<file path="src/rtl/cache_pkg.sv">
// Shared widths and FSM state encoding for the direct-mapped write-back cache controller.
package cache_pkg;

   localparam int ADDR_W = 16;
   localparam int DATA_W = 16;
   localparam int TAG_W  = 5;
   localparam int IDX_W  = 7;
   localparam int OFF_W  = 4;

   typedef enum logic [2:0] {
      IDLE,
      LOOKUP,
      WB,
      FILL,
      RESP
   } state_t;

endpackage

</file>
<file path="src/rtl/cache_tag_store.sv">
// Per-line valid/dirty/tag storage: combinational read port, one registered write port.
// Valid and dirty clear synchronously on rst; tags need no reset because valid gates them.
module cache_tag_store
   import cache_pkg::*;
#(
   parameter int TAG_BITS  = cache_pkg::TAG_W,
   parameter int IDX_BITS  = cache_pkg::IDX_W,
   parameter int NUM_LINES = 128
) (
   input  logic                clk,
   input  logic                rst,
   input  logic [IDX_BITS-1:0] rd_idx,
   output logic                rd_valid,
   output logic                rd_dirty,
   output logic [TAG_BITS-1:0] rd_tag,
   input  logic                wr_en,
   input  logic [IDX_BITS-1:0] wr_idx,
   input  logic                wr_valid,
   input  logic                wr_dirty,
   input  logic [TAG_BITS-1:0] wr_tag
);

   logic [NUM_LINES-1:0] valid;
   logic [NUM_LINES-1:0] dirty;
   logic [TAG_BITS-1:0]  tags [NUM_LINES];

   always_ff @(posedge clk) begin
      if (rst) begin
         valid <= '0;
         dirty <= '0;
      end else if (wr_en) begin
         valid[wr_idx] <= wr_valid;
         dirty[wr_idx] <= wr_dirty;
      end
   end

   always_ff @(posedge clk) begin
      if (wr_en) begin
         tags[wr_idx] <= wr_tag;
      end
   end

   assign rd_valid = valid[rd_idx];
   assign rd_dirty = dirty[rd_idx];
   assign rd_tag   = tags[rd_idx];

endmodule

</file>
<file path="src/rtl/cache_ctrl.sv">
// Direct-mapped write-back, write-allocate cache controller; hit completes 2 cycles after request.
// Misses write back a dirty victim word by word, then fill; each word waits for mem_ack.
module cache_ctrl
   import cache_pkg::*;
#(
   parameter int ADDR_W     = cache_pkg::ADDR_W,
   parameter int DATA_W     = cache_pkg::DATA_W,
   parameter int LINE_WORDS = 16,
   parameter int NUM_LINES  = 128
) (
   input  logic                                         clk,
   input  logic                                         rst,
   input  logic                                         cpu_req,
   input  logic                                         cpu_we,
   input  logic [ADDR_W-1:0]                            cpu_addr,
   input  logic [DATA_W-1:0]                            cpu_wdata,
   output logic [DATA_W-1:0]                            cpu_rdata,
   output logic                                         cpu_ready,
   output logic [$clog2(NUM_LINES)+$clog2(LINE_WORDS)-1:0] dary_addr,
   output logic                                         dary_we,
   output logic [DATA_W-1:0]                            dary_wdata,
   input  logic [DATA_W-1:0]                            dary_rdata,
   output logic                                         mem_req,
   output logic                                         mem_we,
   output logic [ADDR_W-1:0]                            mem_addr,
   output logic [DATA_W-1:0]                            mem_wdata,
   input  logic [DATA_W-1:0]                            mem_rdata,
   input  logic                                         mem_ack
);

   localparam int OFF_BITS = $clog2(LINE_WORDS);
   localparam int IDX_BITS = $clog2(NUM_LINES);
   localparam int TAG_BITS = ADDR_W - IDX_BITS - OFF_BITS;

   state_t              state;
   logic [OFF_BITS-1:0] k;
   logic [ADDR_W-1:0]   req_addr;
   logic                req_we;
   logic [DATA_W-1:0]   req_wdata;
   logic                wb_mem;   // WB word phase: 0 = array read issued, 1 = word on the bus
   logic                replay;   // first LOOKUP cycle after a fill only re-reads the array

   logic [TAG_BITS-1:0] req_tag;
   logic [IDX_BITS-1:0] req_idx;
   logic [OFF_BITS-1:0] req_off;
   logic                ts_valid, ts_dirty;
   logic [TAG_BITS-1:0] ts_tag;
   logic                ts_we, ts_wvalid, ts_wdirty;
   logic [TAG_BITS-1:0] ts_wtag;
   logic                hit, last, acked;

   assign req_tag = req_addr[ADDR_W-1 -: TAG_BITS];
   assign req_idx = req_addr[OFF_BITS +: IDX_BITS];
   assign req_off = req_addr[OFF_BITS-1:0];
   assign hit     = ts_valid && (ts_tag == req_tag);
   assign last    = (k == OFF_BITS'(LINE_WORDS - 1));
   assign acked   = mem_req && mem_ack;

   cache_tag_store #(
      .TAG_BITS  (TAG_BITS),
      .IDX_BITS  (IDX_BITS),
      .NUM_LINES (NUM_LINES)
   ) u_tag_store (
      .clk      (clk),
      .rst      (rst),
      .rd_idx   (req_idx),
      .rd_valid (ts_valid),
      .rd_dirty (ts_dirty),
      .rd_tag   (ts_tag),
      .wr_en    (ts_we),
      .wr_idx   (req_idx),
      .wr_valid (ts_wvalid),
      .wr_dirty (ts_wdirty),
      .wr_tag   (ts_wtag)
   );

   always_comb begin
      ts_we     = 1'b0;
      ts_wvalid = 1'b0;
      ts_wdirty = 1'b0;
      ts_wtag   = req_tag;
      if (state == LOOKUP && !replay && hit && req_we) begin
         ts_we     = 1'b1;
         ts_wvalid = 1'b1;
         ts_wdirty = 1'b1;
      end else if (state == WB && wb_mem && acked && last) begin
         // victim is gone once written back; its frame is about to be refilled
         ts_we = 1'b1;
      end else if (state == FILL && acked && last) begin
         ts_we     = 1'b1;
         ts_wvalid = 1'b1;
      end
   end

   // The array has one cycle of read latency, so the address leads the state that consumes the data.
   always_comb begin
      dary_addr  = {req_idx, req_off};
      dary_we    = 1'b0;
      dary_wdata = '0;
      case (state)
         IDLE:   dary_addr = cpu_addr[IDX_BITS+OFF_BITS-1:0];
         LOOKUP: begin
            if (!replay && hit && req_we) begin
               dary_we    = 1'b1;
               dary_wdata = req_wdata;
            end
         end
         WB:     dary_addr = {req_idx, k};
         FILL:   begin
            dary_addr = {req_idx, k};
            if (acked) begin
               dary_we    = 1'b1;
               dary_wdata = mem_rdata;
            end
         end
         default: ;
      endcase
   end

   // The array keeps re-reading {index, k} while the word waits on the bus, so the data is stable.
   assign mem_wdata = (state == WB && mem_req) ? dary_rdata : '0;

   always_ff @(posedge clk) begin
      if (rst) begin
         state     <= IDLE;
         k         <= '0;
         wb_mem    <= 1'b0;
         replay    <= 1'b0;
         req_addr  <= '0;
         req_we    <= 1'b0;
         req_wdata <= '0;
         cpu_rdata <= '0;
         cpu_ready <= 1'b0;
         mem_req   <= 1'b0;
         mem_we    <= 1'b0;
         mem_addr  <= '0;
      end else begin
         case (state)
            IDLE: begin
               if (cpu_req) begin
                  req_addr  <= cpu_addr;
                  req_we    <= cpu_we;
                  req_wdata <= cpu_wdata;
                  replay    <= 1'b0;
                  state     <= LOOKUP;
               end
            end
            LOOKUP: begin
               if (replay) begin
                  replay <= 1'b0;
               end else if (hit) begin
                  if (!req_we) begin
                     cpu_rdata <= dary_rdata;
                  end
                  cpu_ready <= 1'b1;
                  state     <= RESP;
               end else begin
                  k      <= '0;
                  wb_mem <= 1'b0;
                  state  <= (ts_valid && ts_dirty) ? WB : FILL;
               end
            end
            WB: begin
               if (!wb_mem) begin
                  wb_mem   <= 1'b1;
                  mem_req  <= 1'b1;
                  mem_we   <= 1'b1;
                  mem_addr <= {ts_tag, req_idx, k};
               end else if (mem_ack) begin
                  wb_mem  <= 1'b0;
                  mem_req <= 1'b0;
                  mem_we  <= 1'b0;
                  if (last) begin
                     k     <= '0;
                     state <= FILL;
                  end else begin
                     k <= k + 1'b1;
                  end
               end
            end
            FILL: begin
               if (!mem_req) begin
                  mem_req  <= 1'b1;
                  mem_we   <= 1'b0;
                  mem_addr <= {req_tag, req_idx, k};
               end else if (mem_ack) begin
                  if (last) begin
                     mem_req <= 1'b0;
                     k       <= '0;
                     replay  <= 1'b1;
                     state   <= LOOKUP;
                  end else begin
                     k        <= k + 1'b1;
                     mem_addr <= {req_tag, req_idx, k + 1'b1};
                  end
               end
            end
            RESP: begin
               cpu_ready <= 1'b0;
               state     <= IDLE;
            end
            default: state <= IDLE;
         endcase
      end
   end

endmodule
</file>
<file path="config.mk">
export PLATFORM = ihp-sg13g2
export DESIGN_NAME = cache_ctrl
export DESIGN_NICKNAME = d
export VERILOG_FILES = /design/src/rtl/cache_pkg.sv /design/src/rtl/cache_tag_store.sv /design/src/rtl/cache_ctrl.sv
export SDC_FILE = /design/constraint.sdc
export NUM_CORES = 1
export LEC_CHECK = 0
export BUFFER_PORTS_ARGS = -buffer_cell sg13g2_buf_2
export CORE_MARGIN = 22
export CORE_UTILIZATION = 59
export CTS_CLUSTER_DIAMETER = 30
export DETAILED_ROUTE_END_ITERATION = 8
export PLACE_DENSITY = 0.79
export REMOVE_ABC_BUFFERS = 1
export SKIP_CTS_REPAIR_TIMING = 1
export SYNTH_ARGS = -nofsm -noshare
export SYNTH_HDL_FRONTEND = slang
export SYNTH_SLANG_ARGS = --single-unit
</file>
<file path="constraint.sdc">
create_clock -name clk -period 2.8 [get_ports clk]
set_input_delay 0.28 -clock clk [delete_from_list [all_inputs] [get_ports clk]]
set_output_delay 0.28 -clock clk [all_outputs]
set_load 0.005 [all_outputs]
</file>
* Word-level counts from Yosys, hierarchy flattened *
Memory sizes are Yosys's and may differ from the RTL's. A register that Yosys moved wholly into a read port is not among the register bits.
Index checks and enable logic that the tools add are counted.
W data, S select, Z words.

storage, ports and cells
  flip-flop bits (word level) = 333
  memory bits (writable) = 640
  input bits = 69
  logic and storage cells = 144
  memories kept = 1

cells by class
  add/subtract/negate cells = 1
  order comparisons = 2
  equal/unequal tests = 21
  multiplexer cells = 70
  bitwise gates (word level) = 2
  reductions and logical operators = 33

memories
  memory            words  bits a word  rd ports  clocked after memory_dff  wr ports  line                   text
  u_tag_store.tags  128    5            1         1                         1         cache_tag_store.sv:25  logic [TAG_BITS-1:0] tags [NUM_LINES];

operators with widths
  kind                  count
  $bwmux W128           2
  $mux W16              7
  $pmux W16 S2          2
  $mux W1               30
  $mux W3               9
  $mux W4               6
  $ne A2 B2 Y1 const B  12
  $pmux W11 S2          1
  $logic_and A1 B1 Y1   15
  $bmux W1 S7           2
  $mux W7               2
  $pmux W3 S4           1
  $pmux W4 S3           1
  $pmux W1 S2           5
  $reduce_and A5 Y1     2
  $ne A3 B3 Y1 const B  3
  $reduce_and A3 Y1     3
  $lt A7 B8 Y1 const B  1
  $reduce_and A4 Y1     2
  $reduce_and A8 Y1     1
  $demux W1 S7          1
  $ge A7 B1 Y1 const B  1
  $eq A3 B2 Y1 const B  2
  $reduce_bool A2 Y1    3
  12 further kinds      15

* Depth between registers and ports, before layout *
Gate-level depths: netlist of the first run.

  depth in word-level cells = 8
  mapped depth = 19
  gate-level depth less buffers = 10

* Cells and area by module *
A second synthesis of the first run with hierarchy kept.

second synthesis, totals
  cell total of the unflattened synthesis = 4048
  area, all modules = 88718.5 µm²

by module, submodules not included
  module           instances  cells each  area an instance (µm²)  seq. area each (µm²)
  cache_tag_store  1          3553        81036.6                 43894.0
  cache_ctrl       1          495         7681.9                  3772.1

* Worst setup path before layout of the first run *
No wires, ideal clock.

  path kind = register to output
  start = reg (tool-made name)
  end = out dary_wdata[10]
  data arrival time = 2.069 ns
  required time = 2.520 ns
  setup slack = 0.451 ns
  cell stages (with the launch flop) = 19
  cell sequence = dfrbpq_1 > buf_8 > buf_16 > buf_16 > mux4_1 > a22oi_1 > a21oi_1 > or4_1 > a221oi_1 > xor2_1 > nand2b_2 > buf_8 > nor4_2 > buf_8 > buf_8 > buf_8 > buf_8 > a22oi_1 > inv_1

RTL lines
  what              line              text
  end: declaration  cache_ctrl.sv:21  output logic [DATA_W-1:0] dary_wdata,

==> results of run 1 <==
## per-stage QoR
stage               setup slack (ns)  total power (W)  setup TNS [ns]  cell area (um2)
global route                  -0.844           0.0519         -410.89           123000
detailed placement            -0.346           0.0240         -119.10           103000
global placement              -0.263           0.0239          -96.95           103000
finish                        -0.644           0.0512         -332.49           123000
CTS                           -0.788           0.0500         -242.77           120000
floorplan                      -8.60           0.0227        -6785.65            91800
## synthesized netlist by cell type, drive strengths merged (21+ instances only)
| cell type | instances | area, um2 |
|---|---|---|
| and2 | 53 | 481 |
| nor3 | 38 | 367 |
| buf | 535 | 6640 |
| mux4 | 153 | 5830 |
| nand2b | 58 | 543 |
| mux2 | 879 | 15900 |
| nand2 | 308 | 2240 |
| a221oi | 44 | 639 |
| a21oi | 182 | 1660 |
| nor2 | 249 | 1810 |
| nor4 | 25 | 316 |
| o21ai | 250 | 2270 |
| nand3 | 21 | 191 |
| a22oi | 161 | 1750 |
| inv | 47 | 259 |
| nor2b | 151 | 1370 |
| dfrbpq | 980 | 48000 |
## power by group
part           internal (W)  switching (W)
clock                0.0192        0.00723
combinational       0.00224        0.00310
sequential           0.0192       0.000158
## routing by layer
metal / routed length [um] / up-vias / track usage, % / share of wire, %
Metal5: 2580 / - / 0.181 / 0.93
Metal3: 109000 / 4115 / 24.3 / 39
Metal2: 126000 / 21500 / 38.9 / 45
Metal1: - / 18700 / - / -
Metal4: 39800 / 247 / 2.32 / 14
## state kept, by name, indices dropped and copies added, names as in the netlist, named ones only
register / flops
k: 4
req_wdata: 16
u_tag_store.valid: 128
u_tag_store.dirty: 128
mem_we: 1
state: 3
u_tag_store.tags: 640
wb_mem: 1
mem_req: 1
cpu_rdata: 16
mem_addr: 16
req_addr: 16
replay: 1
req_we: 1
cpu_ready: 1
## how the worst max path moves through the flow
stage / cells after the start / start / slack [ns] / to
finish: 19 / flop / -0.64 / dary_wdata[2]
global route: 19 / flop / -0.84 / dary_wdata[3]
CTS: 17 / flop / -0.79 / dary_wdata[2]
detailed placement: 20 / flop / -0.35 / u_tag_store.valid[89]$_SDFFE_PP0P_
global placement: 17 / flop / -0.26 / u_tag_store.tags[52][0]$_DFFE_PP_
floorplan: 10 / flop / -8.60 / u_tag_store.tags[67][3]$_DFFE_PP_
## cell families (layout without fill, tap and decap cells)
kind of cell,count (synthesis),count (layout)
AOI/OAI and AO/OA,649,649
xor gates and xnor gates,8,8
buffers and inverters,582,1596
DFF,980,980
muxes,1032,1032
other,1,980
and+or+nand+nor,966,966
## cell type report
type,count,area [um2],area share [%]
inverter,47,259,0.210
tie,980,7110,5.77
timing repair buffer,1038,13700,11.1
sequential,980,48000,38.9
clock inverter,126,864,0.700
multi-input combinational,2655,36800,29.8
clock buffer,385,16700,13.5
## critical path, cell delays in order (launching register included)
cell	delay, ns
dfrbpq_2	0.21
buf_8	0.10
buf_16	0.09
buf_16	0.08
buf_16	0.08
buf_1	0.13
nand2b_1	0.10
o21ai_1	0.11
a221oi_1	0.27
a21oi_1	0.22
or4_1	0.31
a21oi_2	0.12
o21ai_1	0.15
nor4_2	0.25
buf_8	0.15
buf_16	0.08
buf_16	0.07
a22oi_1	0.07
inv_1	0.06
buf_2	0.09
## placed cells by master, fill, tap and decap left out, drive strengths merged, types with 153 or more instances in the layout
master / n
a21oi: 182
a22oi: 161
buf: 1382
dfrbpq: 980
inv: 173
mux2: 879
mux4: 153
nand2: 308
nor2: 249
o21ai: 250
tiehi: 980
==> reports/qor.yml, run 1 <==
synth-simple-area-share_pct: 8.87
core_region_area_um2: 153000
nets: 6110
place_inst: 5597
yosys_warnings: 1
leakagePower_nw: 3260
cts_tree: "done"
hold_slack_ns: 0.116
io_pins: 148
initial_utilization_pct: 59.7
synth_xor_area_share_pct: 0.127
ys_types: 40
maxSlewViolCount: 0
arrival_ns: 3.16
fin_worst_skew_ns: 0.0285
fin_cells: 6211
synth_comb_area_leader: "multiplexers"
fin_crit_ns: 3.44
cts-root-buf: "buf_16"
antenna_found_initial: 0
start_kind: "flop"
taps: 0
die_area_um2: 191000
syn_inst: 4218
outcome: "finished with violations"
place.gp.congestion: 0.590
syn_avg_cell_area_um2: 21.7
critPathMaxFanout: 8
cp-end-kind: "primary output"
avgRoutedWirePerCell_um: 44.7
cts_buffers: 339
worstMarginPinSlew_ns: 0.555
critPathRequiredTime_ns: 2.52
hold_end: "req_addr[12]$_SDFFE_PP0P_"
hp-class: "in2reg"
diodes: 0
drtAntennaViolNets: 0
violations: "fanout limit, setup timing"
critPathKind: "reg2out"
reg2reg_depth: 20
port_buffers: 147
post_synth_instance_area_um2: 91400
cts_max_level: 6
synth_compound_area_share_pct: 7.07
drt_iter0_markers: 5012
fmax_mhz: 290
rsz0062_at_grt: "true"
insertion_delay_ns: 0.44
drc: 0
seq_area_frac_synth_pct: 52.5
ir_drop_v: 0.00641
dp_hpwl_um: 163000
vias: 44700
finalSetupViolCount: 938
drv_fanout: 1
clk_path_buf_depth: 4
clk_pin_slew_ns: 0.02
synth_flop_cell: "dfrbpq_1"
hold_viol: 0
via_per_inst: 7.19
synth_mux_area_share_pct: 23.8
rr_endpoint: "u_tag_store.valid[56]$_SDFFE_PP0P_"
first_pass_iters: 6
die_h_um: 438
routed_wl_um: 277000
r2r_slack_ns: -0.54
relSlewSlack_pct: 77.9
maxCapViolations: 0
cts_sinks: 980
fin_util_pct: 80.6
worst_slack_ns: -0.644
ys_ff_latch: 980
hold_path_depth: 3
gr-total-overflow: 0
drive_gt1_share_pct: 17.2
fin_crit_sh_pct: 123
fill_cells: 4327
power.density_nw_per_um2: 415
area_delta_synth_final_pct: 35.0
grt_max_degree: 17
grt_pass1_wl_um: 347000
gr-usage-all-layers_pct: 16.0
rows: 103
grt_pass1_vias: 40500
hp-start: "cpu_addr[12]"
die_x_um: 438
Note: power is estimated with default switching activity, not from simulation.
==> inputs of run 2 (changes only) <==
--- a/config.mk
+++ b/config.mk
@@ -12,6 +12,7 @@
 export DETAILED_ROUTE_END_ITERATION = 8
 export PLACE_DENSITY = 0.79
 export REMOVE_ABC_BUFFERS = 1
+export SETUP_SLACK_MARGIN = 0.3
 export SKIP_CTS_REPAIR_TIMING = 1
 export SYNTH_ARGS = -nofsm -noshare
 export SYNTH_HDL_FRONTEND = slang
==> reports/qor.yml, run 2 (synthesis results as in run 1) <==
rows: 103  # unchanged
cts_tree: "done"
fin_worst_skew_ns: 0.0227  # -0.00580 ns
routed-wl-metal3_um: 110000  # +0.61%
layout_commonest_cell: "tiehi"
initial_utilization_pct: 59.7  # unchanged
cts_sinks: 980  # unchanged
fill_cells: 4244  # -1.9%
hold_viol: 0  # unchanged
clk_path_buf_depth: 4  # unchanged
die_area_um2: 191000  # unchanged
maxCapViolations: 0  # unchanged
drv_fanout: 1  # unchanged
cts_buffers: 339  # unchanged
via_per_inst: 7.20  # +0.16%
grt_max_degree: 17  # unchanged
top_register: "u_tag_store.tags"
hold_slack_ns: 0.0942  # -0.0214 ns
area_delta_synth_final_pct: 35.3
gr-total-overflow: 0  # unchanged
antenna_found_initial: 0  # unchanged
clk_pin_slew_ns: 0.02  # about the same
final_cell_mix: "980 x tiehi, 977 x dfrbpq_1, 876 x mux2_1, 454 x buf_1, 394 x buf_16"
leakagePower_nw: 3270  # +0.16%
metal2_length_um: 127000  # +1.2%
nets: 6117  # +0.11%
rsz0062_at_grt: "true"
intPower_w: 0.0407  # about the same
combinationalPowerShare_pct: 10.5  # about the same
reg_top3: "u_tag_store.tags: 640 flops, u_tag_store.dirty: 128 flops, u_tag_store.valid: 128 flops"
start_kind: "flop"
hp-start: "cpu_addr[12]"
violations: "fanout limit, setup timing"
taps: 0  # unchanged
switching_share_pct: 20.5  # about the same
cp-end-kind: "primary output"
die_h_um: 438  # unchanged
cts_max_level: 6  # unchanged
place_ws_ns: -0.346  # unchanged
drtAntennaViolNets: 0  # unchanged
die_x_um: 438  # unchanged
place.gp.congestion: 0.590  # unchanged
fin_crit_sh_pct: 121  # -2.0 points
grt_pass1_vias: 40500  # unchanged
relSlewSlack_pct: 77.0  # -0.84 points
ir_drop_v: 0.00648  # +1.1%
avgRoutedWirePerCell_um: 44.9  # +0.47%
largest_register_ffs: 640  # unchanged
grt_pass1_wl_um: 347000  # unchanged
drc: 0  # unchanged
fin_crit_ns: 3.39  # -0.0557 ns
dp_hpwl_um: 163000  # unchanged
vias: 44800  # +0.28%
critPathKind: "reg2out"
core_region_area_um2: 153000  # unchanged
io_pins: 148  # unchanged
hp-class: "in2reg"
gr-usage-all-layers_pct: 16.0  # unchanged
fmax_mhz: 295  # +1.6%
power.density_nw_per_um2: 414  # -0.17%
maxSlewViolCount: 0  # unchanged
drt_iter0_markers: 5321  # +6.2%
worst_slack_ns: -0.588  # +0.0557 ns
port_buffers: 147  # unchanged
critPathRequiredTime_ns: 2.52  # about the same
worstMarginPinSlew_ns: 0.576  # +0.0209 ns
diodes: 0  # unchanged
cts-root-buf: "buf_16"
p_clk_share_pct: 51.6  # about the same
wl_metal4_um: 39700  # -0.17%
insertion_delay_ns: 0.43  # about the same
outcome: "finished with violations"
arrival_ns: 3.11  # -0.05 ns
finalSetupViolCount: 938  # unchanged
pwr-share-seq_pct: 37.9  # about the same
first_pass_iters: 5  # -1
p_switching_w: 0.0105  # about the same
critPathMaxFanout: 8  # unchanged
routed_wl_um: 279000  # +0.58%
drive_gt1_share_pct: 17.4  # +0.17 points
[run 2: worst paths after layout]
kind / to / slack [ns] / cells after the start
worst max-delay path: dary_wdata[2] / -0.59 / 19
worst min-delay path: req_addr[12]$_SDFFE_PP0P_ / 0.09 / 3
worst max register to register: u_tag_store.tags[117][2]$_DFFE_PP_ / -0.51 / 20
worst min register to register: req_wdata[7]$_SDFFE_PP0P_ / 0.30 / 2
[run 2: per-layer routing]
metal	global-route usage (%)	vias to the layer above	share of wire, %
Metal5	0.181	-	0.74
Metal4	2.32	239	14
Metal3	24.3	4226	39
Metal2	38.9	21600	46
Metal1	-	18700	-
[run 2: worst max-delay path, stage by stage, from the launching register on]
cell      delay, ns
dfrbpq_2       0.23
buf_16         0.11
buf_16         0.08
buf_16         0.08
buf_1          0.09
mux2_1         0.16
nor3_1         0.06
nor4_1         0.20
buf_2          0.15
a221oi_1       0.10
a221oi_1       0.30
xnor2_1        0.18
o21ai_1        0.16
nor4_2         0.24
buf_8          0.14
buf_16         0.08
buf_16         0.07
a22oi_1        0.07
inv_1          0.06
buf_2          0.09
[run 2: power by group through the flow]
stage          combinational (W)  clock [W]  sequential [W]
2_1_floorplan            0.00277          0          0.0199
3_3_place_gp             0.00442          0          0.0195
3_5_place_dp             0.00447          0          0.0195
4_1_cts                  0.00460     0.0260          0.0194
5_1_grt                  0.00557     0.0269          0.0194
6_report                 0.00540     0.0264          0.0194
[run 2: area by class of cell]
| cell class | count | area (um2) | area share [%] |
|---|---|---|---|
| flip-flops and latches | 980 | 48000 | 38.8 |
| multi-input cells | 2655 | 36800 | 29.8 |
| clock buffers | 385 | 16700 | 13.5 |
| repair buffers | 1045 | 13900 | 11.3 |
| tie cells | 980 | 7110 | 5.75 |
| clock inverters | 126 | 864 | 0.698 |
| inverters | 47 | 259 | 0.210 |
[run 2: metrics by stage]
step                util, %  setup TNS, ns  area (um2)  total power [W]  std cells
global route           80.8        -419.18      124000           0.0519       6218
CTS                    78.7        -242.77      120000           0.0500       6108
global placement       67.2         -96.95      103000           0.0239       5596
floorplan                 -       -6785.65       91800           0.0227       4662
finish                 80.8        -301.62      124000           0.0512       6218
detailed placement     67.2        -119.10      103000           0.0240       5597
